<file path="config.mk">
export PLATFORM = asap7
export DESIGN_NAME = ram_bist_ctrl
export DESIGN_NICKNAME = d
export VERILOG_FILES = /design/src/rtl/ram_bist_pkg.sv /design/src/rtl/ram_bist_chk.sv /design/src/rtl/ram_bist_ctrl.sv
export SDC_FILE = /design/constraint.sdc
export NUM_CORES = 1
export LEC_CHECK = 0
export BUFFER_PORTS_ARGS = -buffer_cell BUFx2_ASAP7_75t_R
export CAP_MARGIN = 20
export CORE_ASPECT_RATIO = 1.2
export CORE_MARGIN = 1
export CORE_UTILIZATION = 45
export CORNER = TC
export CTS_BUF_LIST = BUFx4_ASAP7_75t_R
export DETAILED_ROUTE_END_ITERATION = 16
export PLACE_DENSITY = 0.77
export SYNTH_ARGS = -nofsm -noshare
export SYNTH_HDL_FRONTEND = slang
export SYNTH_SLANG_ARGS = --single-unit
</file>
<file path="constraint.sdc">
# times in ps, capacitances in fF
create_clock -name clk -period 1260 [get_ports clk]
set_input_delay 63 -clock clk [delete_from_list [all_inputs] [get_ports clk]]
set_output_delay 63 -clock clk [all_outputs]
set_load 2 [all_outputs]
</file>
<file path="src/rtl/ram_bist_pkg.sv">
// ============================================================================
// Module  : ram_bist_pkg
// Brief   : Shared FSM encoding, read-latency limits and test pattern for the RAM BIST.
// Revision: 1.0
// ============================================================================
`default_nettype none

package ram_bist_pkg;

  localparam int RD_LAT_MIN = 1;
  localparam int RD_LAT_MAX = 3;
  localparam int PAT_W      = 32;

  typedef enum logic [2:0] {
    S_IDLE  = 3'd0,
    S_WR    = 3'd1,
    S_RD    = 3'd2,
    S_DRAIN = 3'd3,
    S_DONE  = 3'd4
  } state_e;

  // Callers keep the low DWIDTH bits, which gives the mod 2^DWIDTH wrap.
  function automatic logic [PAT_W-1:0] pattern(input logic [PAT_W-1:0] seed,
                                               input logic [PAT_W-1:0] addr,
                                               input logic             pass_idx);
    logic [PAT_W-1:0] base;
    base = seed + addr;
    return pass_idx ? ~base : base;
  endfunction

endpackage

`default_nettype wire

</file>
<file path="src/rtl/ram_bist_chk.sv">
// ============================================================================
// Module  : ram_bist_chk
// Brief   : Read-latency delay line, data comparator, error counter and first-error latch.
// Revision: 1.0
// ============================================================================
`default_nettype none

module ram_bist_chk #(
  parameter int DWIDTH = 8,
  parameter int AWIDTH = 8,
  parameter int RD_LAT = 1
) (
  input  logic              clk,
  input  logic              rst,
  input  logic              clear_i,
  input  logic              vld_i,
  input  logic [DWIDTH-1:0] exp_i,
  input  logic [AWIDTH-1:0] addr_i,
  input  logic              pass_i,
  input  logic [DWIDTH-1:0] rd_data_i,
  output logic              mismatch_o,
  output logic [AWIDTH+1:0] err_cnt_o,
  output logic [AWIDTH-1:0] first_err_addr_o,
  output logic              first_err_pass_o
);

  logic [RD_LAT-1:0] vld_q;
  logic [RD_LAT-1:0] pass_q;
  logic [DWIDTH-1:0] exp_q  [RD_LAT];
  logic [AWIDTH-1:0] addr_q [RD_LAT];

  logic [AWIDTH+1:0] err_cnt_q, err_cnt_d;
  logic [AWIDTH-1:0] fea_q, fea_d;
  logic              fep_q, fep_d;

  always_ff @(posedge clk) begin
    if (rst) begin
      vld_q  <= '0;
      pass_q <= '0;
      for (int i = 0; i < RD_LAT; i++) begin
        exp_q[i]  <= '0;
        addr_q[i] <= '0;
      end
    end else begin
      vld_q[0]  <= vld_i;
      pass_q[0] <= pass_i;
      exp_q[0]  <= exp_i;
      addr_q[0] <= addr_i;
      for (int i = 1; i < RD_LAT; i++) begin
        vld_q[i]  <= vld_q[i-1];
        pass_q[i] <= pass_q[i-1];
        exp_q[i]  <= exp_q[i-1];
        addr_q[i] <= addr_q[i-1];
      end
    end
  end

  assign mismatch_o = vld_q[RD_LAT-1] && (rd_data_i != exp_q[RD_LAT-1]);

  // err_cnt cannot wrap, so a zero count marks the first mismatch of the test.
  always_comb begin
    err_cnt_d = err_cnt_q;
    fea_d     = fea_q;
    fep_d     = fep_q;
    if (clear_i) begin
      err_cnt_d = '0;
      fea_d     = '0;
      fep_d     = 1'b0;
    end else if (mismatch_o) begin
      err_cnt_d = err_cnt_q + (AWIDTH+2)'(1);
      if (err_cnt_q == '0) begin
        fea_d = addr_q[RD_LAT-1];
        fep_d = pass_q[RD_LAT-1];
      end
    end
  end

  always_ff @(posedge clk) begin
    if (rst) begin
      err_cnt_q <= '0;
      fea_q     <= '0;
      fep_q     <= 1'b0;
    end else begin
      err_cnt_q <= err_cnt_d;
      fea_q     <= fea_d;
      fep_q     <= fep_d;
    end
  end

  assign err_cnt_o        = err_cnt_q;
  assign first_err_addr_o = fea_q;
  assign first_err_pass_o = fep_q;

endmodule

`default_nettype wire

</file>
<file path="src/rtl/ram_bist_ctrl.sv">
// ============================================================================
// Module  : ram_bist_ctrl
// Brief   : Two-pass (true/inverted) write/read BIST sequencer for a single-port RAM.
// Revision: 1.0
// ============================================================================
`default_nettype none

module ram_bist_ctrl
  import ram_bist_pkg::*;
#(
  parameter int DWIDTH = 8,
  parameter int DEPTH  = 256,
  parameter int AWIDTH = 8,
  parameter int RD_LAT = 1
) (
  input  logic              clk,
  input  logic              rst,
  input  logic              start,
  input  logic [DWIDTH-1:0] seed,
  output logic              busy,
  output logic              done,
  output logic              pass,
  output logic [AWIDTH+1:0] err_cnt,
  output logic [AWIDTH-1:0] first_err_addr,
  output logic              first_err_pass,
  output logic              ram_wr_en,
  output logic [AWIDTH-1:0] ram_addr,
  output logic [DWIDTH-1:0] ram_wr_data,
  input  logic [DWIDTH-1:0] ram_rd_data
);

  if (RD_LAT < RD_LAT_MIN || RD_LAT > RD_LAT_MAX) begin : g_bad_rd_lat
    $error("ram_bist_ctrl: RD_LAT out of range");
  end
  if (DWIDTH >= PAT_W || (1 << AWIDTH) != DEPTH) begin : g_bad_geometry
    $error("ram_bist_ctrl: unsupported DWIDTH/DEPTH/AWIDTH combination");
  end

  localparam logic [AWIDTH-1:0] LAST_ADDR  = AWIDTH'(DEPTH - 1);
  localparam logic [1:0]        DRAIN_LAST = 2'(RD_LAT - 1);

  state_e            state_q, state_d;
  logic [AWIDTH-1:0] cnt_q, cnt_d;
  logic [1:0]        drain_q, drain_d;
  logic              pidx_q, pidx_d;
  logic [DWIDTH-1:0] seed_q, seed_d;
  logic              busy_q, busy_d;
  logic              done_q, done_d;
  logic              pass_q, pass_d;
  logic              we_q, we_d;
  logic [DWIDTH-1:0] wdata_q, wdata_d;
  logic              w_clear;
  logic              w_mismatch;
  logic [PAT_W-1:0]  w_wpat, w_rpat;
  logic              w_unused_pat;

  // Write data is built from next-state values so it lines up with the registered address.
  assign w_wpat       = pattern(PAT_W'(seed_d), PAT_W'(cnt_d), pidx_d);
  assign w_rpat       = pattern(PAT_W'(seed_q), PAT_W'(cnt_q), pidx_q);
  assign w_unused_pat = ^{w_wpat[PAT_W-1:DWIDTH], w_rpat[PAT_W-1:DWIDTH]};

  always_comb begin
    state_d = state_q;
    cnt_d   = cnt_q;
    drain_d = drain_q;
    pidx_d  = pidx_q;
    seed_d  = seed_q;
    w_clear = 1'b0;
    case (state_q)
      S_IDLE: begin
        if (start) begin
          state_d = S_WR;
          cnt_d   = '0;
          pidx_d  = 1'b0;
          seed_d  = seed;
          w_clear = 1'b1;
        end
      end
      S_WR: begin
        if (cnt_q == LAST_ADDR) begin
          state_d = S_RD;
          cnt_d   = '0;
        end else begin
          cnt_d = cnt_q + AWIDTH'(1);
        end
      end
      S_RD: begin
        if (cnt_q == LAST_ADDR) begin
          state_d = S_DRAIN;
          drain_d = '0;
        end else begin
          cnt_d = cnt_q + AWIDTH'(1);
        end
      end
      S_DRAIN: begin
        if (drain_q == DRAIN_LAST) begin
          if (!pidx_q) begin
            pidx_d  = 1'b1;
            state_d = S_WR;
            cnt_d   = '0;
          end else begin
            state_d = S_DONE;
          end
        end else begin
          drain_d = drain_q + 2'd1;
        end
      end
      S_DONE:  state_d = S_IDLE;
      default: state_d = S_IDLE;
    endcase
  end

  // The last compare lands on the same edge that enters DONE, so fold it into pass.
  always_comb begin
    busy_d  = (state_d == S_WR) || (state_d == S_RD) || (state_d == S_DRAIN);
    done_d  = (state_d == S_DONE);
    we_d    = (state_d == S_WR);
    wdata_d = (state_d == S_WR) ? w_wpat[DWIDTH-1:0] : wdata_q;
    pass_d  = pass_q;
    if (w_clear) begin
      pass_d = 1'b0;
    end else if (state_d == S_DONE) begin
      pass_d = (err_cnt == '0) && !w_mismatch;
    end
  end

  always_ff @(posedge clk) begin
    if (rst) begin
      state_q <= S_IDLE;
      cnt_q   <= '0;
      drain_q <= '0;
      pidx_q  <= 1'b0;
      seed_q  <= '0;
      busy_q  <= 1'b0;
      done_q  <= 1'b0;
      pass_q  <= 1'b0;
      we_q    <= 1'b0;
      wdata_q <= '0;
    end else begin
      state_q <= state_d;
      cnt_q   <= cnt_d;
      drain_q <= drain_d;
      pidx_q  <= pidx_d;
      seed_q  <= seed_d;
      busy_q  <= busy_d;
      done_q  <= done_d;
      pass_q  <= pass_d;
      we_q    <= we_d;
      wdata_q <= wdata_d;
    end
  end

  ram_bist_chk #(
    .DWIDTH (DWIDTH),
    .AWIDTH (AWIDTH),
    .RD_LAT (RD_LAT)
  ) u_chk (
    .clk              (clk),
    .rst              (rst),
    .clear_i          (w_clear),
    .vld_i            (state_q == S_RD),
    .exp_i            (w_rpat[DWIDTH-1:0]),
    .addr_i           (cnt_q),
    .pass_i           (pidx_q),
    .rd_data_i        (ram_rd_data),
    .mismatch_o       (w_mismatch),
    .err_cnt_o        (err_cnt),
    .first_err_addr_o (first_err_addr),
    .first_err_pass_o (first_err_pass)
  );

  assign busy        = busy_q;
  assign done        = done_q;
  assign pass        = pass_q;
  assign ram_wr_en   = we_q;
  assign ram_addr    = cnt_q;
  assign ram_wr_data = wdata_q;

endmodule

`default_nettype wire
</file>
==> results of run 1 <==
==> worst max-delay path: cells and delay by family (launching register included) <==
| family | cells | cell delay [ps] |
|---|---|---|
| AO/OA/AOI/OAI | 8 | 221 |
| XOR/XNOR | 1 | 21 |
| adder cells (fa/ha/maj) | 1 | 41 |
| flip-flops | 1 | 97 |
| AND/OR/NAND/NOR | 3 | 198 |
==> placed cells by master, fill, tap and decap left out, types with 15 or more instances in the layout <==
cell type,count
AO21x1,19
DFFHQNx1,70
AND2x2,34
INVx1,54
OA21x2,15
XOR2x2,19
XNOR2x2,26
NOR2x1,29
OA211x2,15
NAND2x1,33
BUFx2,57
==> sequential cells by signal, summed over array words and instances, names as in the netlist, 2 cells and up <==
name and cells:
u_chk.err_cnt_o 10, ram_addr 8, ram_wr_data 8, seed_q 8, u_chk.addr_q 8, u_chk.exp_q 8, u_chk.first_err_addr_o 8, state_q 3
drain_q 2
==> final cells by class <==
type	count	area [µm²]	share of cell area
Multi-Input combinational cell	288	32.6	0.512
Inverter	54	2.36	0.0370
Tap cell	90	2.62	0.0412
Sequential cell	70	20.4	0.320
Clock inverter	6	0.569	0.00892
Timing Repair Buffer	57	4.16	0.0652
Clock buffer	10	1.02	0.0160
==> through the flow <==
step,hold WS (ps),cells,power (mW)
floorplan,64.3,435,0.0919
global route,35.5,575,0.139
CTS,38.6,575,0.136
finish,40.5,575,0.135
detailed placement,67.3,559,0.0951
global placement,66.2,559,0.0949
==> path summary, 6_finish.rpt <==
check	startpoint	cells after the start	to	slack, ps
setup / recovery	state_q[2]$_SDFF_PP0_	13	ram_wr_data[6]$_SDFFE_PP0P_	671
hold / removal	seed[7]	3	seed_q[7]$_SDFF_PP0_	40
setup reg to reg	state_q[2]$_SDFF_PP0_	13	ram_wr_data[6]$_SDFFE_PP0P_	671
hold reg to reg	ram_wr_data[2]$_SDFFE_PP0P_	2	ram_wr_data[2]$_SDFFE_PP0P_	67
==> cells in the mapped netlist, types with 6 or more instances <==
master | number | area [µm²]
OR4x1 | 6 | 0.612
DFFHQNx1 | 70 | 20.4
NOR2x1 | 29 | 2.54
OA21x2 | 15 | 1.53
AO21x1 | 19 | 1.66
OR3x1 | 13 | 1.14
AOI21x1 | 7 | 0.816
NAND2x1 | 33 | 2.89
AND3x1 | 13 | 1.14
OA211x2 | 15 | 1.75
INVx1 | 54 | 2.36
BUFx2 | 17 | 1.24
XNOR2x2 | 26 | 4.17
XOR2x2 | 19 | 3.05
AND4x1 | 9 | 0.919
OAI21x1 | 9 | 1.05
AND2x2 | 34 | 2.97
FAx1 | 6 | 1.22
==> cell families (layout without fill, tap and decap cells) <==
family,after synthesis,after routing,synth area share
and+or+nand+nor,150,150,0.241
AOI/OAI and AO/OA,83,83,0.171
buffers and inverters,77,127,0.0741
DFF,70,70,0.356
xor gates and xnor gates,46,46,0.129
adders and majority gates,9,9,0.0283
==> where the power goes <==
group / internal, mW / switching [mW] / leakage, nW
Clock: 0.0168 / 0.0260 / 1.88
Sequential: 0.0681 / 0.00165 / 15.5
Combinational: 0.0114 / 0.0110 / 41.0
==> metal layers <==
metal	routed length, µm	vias up	global-route usage	share of wire
M1	-	1503	-	-
M2	396	2015	0.162	0.39
M3	493	200	0.143	0.49
M4	88	33	0.0216	0.087
M5	30	0	0.0252	0.030
M6	0	0	0	0
M7	0	-	0	0
==> out/qor.yml, run 1 <==
dieHeight_um: 14.4
cts_root_buf: "BUFx4"
preCtsSetupSlack_ps: 680
setup_viol: 0
cts_tree: "built"
grt_max_degree: 29
h-tree-depth: 3
gr-total-overflow: 0
yosys_warnings: 1
fin_ws_ps: 671
final_layout_size_suffix_gt1_frac: 0.408
slowest_stage: "AND4x1"
clkSinkCount: 70
via_count: 3751
dpl-instance-area_um2: 62.2
drtIter0Drc: 116
synthFlopType: "DFFHQNx1"
hpwl_um: 773
rows: 45
p_per_area_nw_per_um2: 2120
finalSetupTns_ps: 0
crit_required_ps: 1318
ios: 58
finalMaxSlewViolations: 0
cp-start-kind: "register"
die_x_um: 12.3
grt_pass1_wl_um: 1660
cts_made_buffers: 9
firstDrtPassIters: 4
wl_per_cell_um: 1.75
syn_to_final_growth_pct: 11.3
crit_chain: "AND4x1 -> NAND2x1 -> OA21x2 -> AOI21x1 -> FAx1 -> OR4x1 -> AO21x1 -> OA21x2 -> AO32x1 -> AO22x1 -> AO21x1 -> XNOR2x1 -> OA211x2"
status: "complete, no violations"
avgViaCountPerCell: 6.52
synth-async-reset-ratio: 0
vdd_drop_max_v: 0.000911
fmax_mhz: 1700
routed_wl_um: 1010
ys_types: 41
nFillCells: 617
min_period_ps: 589
cts.path.max_buffers: 2
post-cts-setup-buffer-count: 0
syn_avg_cell_area_um2: 0.132
path_class: "reg -> reg"
ys_ff_latch: 70
max_stage_delay_ps: 133
drc_errors: 0
final_area_um2: 63.8
cp.arrival_ps: 647
grt_use_total: 0.0724
yosysSeqAreaShare: 0.356
ant_nets: 0
worst_slew_pin_slew_ps: 221
grt_pass1_vias: 3564
hold_viol_final: 0
clkTransAtPathRegs_ps: 25
synth_area_um2: 57.3
insertion_delay_ps: 64
drv_cap: 0
postCtsHoldBufs: 0
path_max_fanout: 24
port_buffers: 57
diodes: 0
syn_inst: 435
hold_class: "in -> reg"
syn-num-nets: 460
gp_congestion: 0.540
power.leakage_nw: 58.3
layout.nets: 505
fin_crit_sh: 0.467
fp.coreArea_um2: 125
post-route-util: 0.512
grt_setup_unrepaired: "no"
clock_skew_ps: 4.35
die_area_um2: 177
start_util: 0.460
end_kind: "register"
cts_resized: 0
maxSlewHeadroom: 0.309
(Power assumes the default switching activity.)
==> run 2, diff against run 1 <==
==> constraint.sdc (replaced) <==
# times in ps, capacitances in fF
create_clock -name clk -period 580 [get_ports clk]
set_input_delay 29 -clock clk [delete_from_list [all_inputs] [get_ports clk]]
set_output_delay 29 -clock clk [all_outputs]
set_load 2 [all_outputs]
==> run 2 against run 1 <==
Design area is 2.0% higher. Combinational power is 120% higher. Cell count is 0.70% higher. Core utilization is 1.0 points higher. Sequential cell count stayed put. First-iteration DRC count is 11% higher. Largest cell class unchanged. Clock skew is 0.16 ps higher. Wire length is 3.7% higher. Non-clock buffer count is 4 higher. Maximum frequency is 16% higher. Critical path type unchanged. Critical path depth stayed put.
==> out/qor.yml, run 2 (synthesis results as in run 1) <==
min_period_ps: 510  # -79.2 ps
fmax_mhz: 1960  # +16%
die_area_um2: 177  # unchanged
p_int_uw: 209  # +120%
end_kind: "register"
path_max_fanout: 8  # -67%
cp.arrival_ps: 571  # -76 ps
layout.nets: 509  # +0.79%
grt_use_total: 0.0754  # +0.00300
cts_made_buffers: 9  # unchanged
post-cts-setup-buffer-count: 0  # unchanged
p_sw_uw: 91.9  # +140%
seq_power_share: 0.501  # -0.016
routed_wl_um: 1050  # +3.7%
wl_per_cell_um: 1.81  # +3.0%
fp.coreArea_um2: 125  # unchanged
hold_viol_final: 0  # unchanged
fin_crit_sh: 0.879  # +0.411
maxSlewHeadroom: 0.405  # +0.0965
power.leakage_nw: 59.2  # +1.4%
p_per_area_nw_per_um2: 4630  # +120%
finalSetupTns_ps: 0  # unchanged
final_cells: 579  # +0.70%
final_common_cell: "DFFHQNx1"
worst_slew_pin_slew_ps: 190  # -30.9 ps
firstDrtPassIters: 4  # unchanged
setup_viol: 0  # unchanged
fin_ws_ps: 70.3  # -601 ps
diodes: 0  # unchanged
power_uw: 301  # +120%
crit_required_ps: 642  # -677 ps
final_cell_mix: "70 x DFFHQNx1, 57 x BUFx2, 54 x INVx1"
preCtsSetupSlack_ps: 78.9  # -601 ps
syn_to_final_growth_pct: 13.6
cp-start-kind: "register"
insertion_delay_ps: 66  # +2 ps
cts.path.max_buffers: 2  # unchanged
gr-total-overflow: 0  # unchanged
finalMaxSlewViolations: 0  # unchanged
port_buffers: 57  # unchanged
drc_errors: 0  # unchanged
drv_cap: 0  # unchanged
postCtsHoldBufs: 0  # unchanged
gp_congestion: 0.531  # -1.8%
cts_resized: 0  # unchanged
largest_reg_flops: 10  # unchanged
crit_chain: "OR4x2 -> NOR2x2 -> AO32x1 -> AO21x1 -> FAx1 -> OR4x1 -> AO21x1 -> OA21x2 -> AO32x1 -> AO22x1 -> AO21x1 -> XNOR2x1 -> OA211x2"
max_stage_delay_ps: 84  # -49 ps
dieHeight_um: 14.4  # unchanged
vdd_drop_max_v: 0.00199  # +120%
cts_tree: "built"
rows: 45  # unchanged
combPwrFrac: 0.166  # about the same
ios: 58  # unchanged
drtIter0Drc: 129  # +11%
switching_share: 0.305  # +0.0187
nFillCells: 597  # -3.2%
status: "complete, no violations"
hpwl_um: 794  # +2.8%
path_class: "reg -> reg"
grt_pass1_wl_um: 1700  # +2.2%
h-tree-depth: 3  # unchanged
hold_class: "in -> reg"
clkTransAtPathRegs_ps: 26  # about the same
start_util: 0.460  # unchanged
clkSinkCount: 70  # unchanged
grt_setup_unrepaired: "no"
slowest_stage: "DFFHQNx1"
dp_cells: 563  # +0.72%
grt_pass1_vias: 3597  # +0.93%
clkPwrFrac: 0.332  # +0.015
hold_path_depth: 3  # unchanged
die_x_um: 12.3  # unchanged
cts_root_buf: "BUFx4"
crit_top_cell: "AO21x1"
r2r_cells: 13  # unchanged
final_layout_size_suffix_gt1_frac: 0.413  # +0.00484
avgViaCountPerCell: 6.52  # about the same
via_count: 3774  # +0.61%
post-route-util: 0.522  # +0.0103
clock_skew_ps: 4.51  # +0.160 ps
ant_nets: 0  # unchanged
grt_max_degree: 29  # unchanged
run 2: path summary, 6_finish.rpt:
kind	start	end	slack, ps
min	seed[7]	seed_q[7]$_SDFF_PP0_	4
min reg2reg	ram_addr[7]$_SDFF_PP0_	u_chk.addr_q[0][7]$_SDFF_PP0_	67
max reg2reg	ram_addr[1]$_SDFF_PP0_	ram_wr_data[6]$_SDFFE_PP0P_	70
max	ram_addr[1]$_SDFF_PP0_	ram_wr_data[6]$_SDFFE_PP0P_	70
run 2: cell type report:
class / instances / area (µm²) / area share
Clock inverter: 7 / 1.60 / 0.0247
Multi-Input combinational cell: 288 / 32.6 / 0.502
Timing Repair Buffer: 61 / 4.51 / 0.0693
Tap cell: 90 / 2.62 / 0.0403
Inverter: 54 / 2.36 / 0.0363
Sequential cell: 70 / 20.4 / 0.314
Clock buffer: 9 / 0.919 / 0.0141
run 2: power groups by stage:
stage | Sequential, mW | Combinational (mW) | Clock, mW
6_report | 0.151 | 0.0501 | 0.100
5_1_grt | 0.151 | 0.0524 | 0.106
4_1_cts | 0.151 | 0.0503 | 0.101
3_5_place_dp | 0.157 | 0.0500 | 0
3_3_place_gp | 0.157 | 0.0496 | 0
2_1_floorplan | 0.156 | 0.0432 | 0
run 2: stage by stage:
stage | hold slack, ps | area [µm²]
finish | 3.99 | 65.1
detailed placement | 68.6 | 62.5
CTS | 2.61 | 65.1
global placement | 66.4 | 62.5
global route | 0.798 | 65.1
floorplan | 53.7 | 57.3
run 2: critical path, delay by kind of cell (launching register included):
family	cells	cell delay [ps]
AOI/OAI and AO/OA	8	221
xor gates and xnor gates	1	21
adders and majority gates	1	39
DFF	1	84
and+or+nand+nor	3	139
run 2: per-layer routing:
metal	vias to the layer above	global-route usage	routed length (µm)
M6	0	0	1
M5	2	0.0307	39
M2	1990	0.167	392
M7	-	0	0
M1	1511	-	-
M3	229	0.146	505
M4	42	0.0244	105
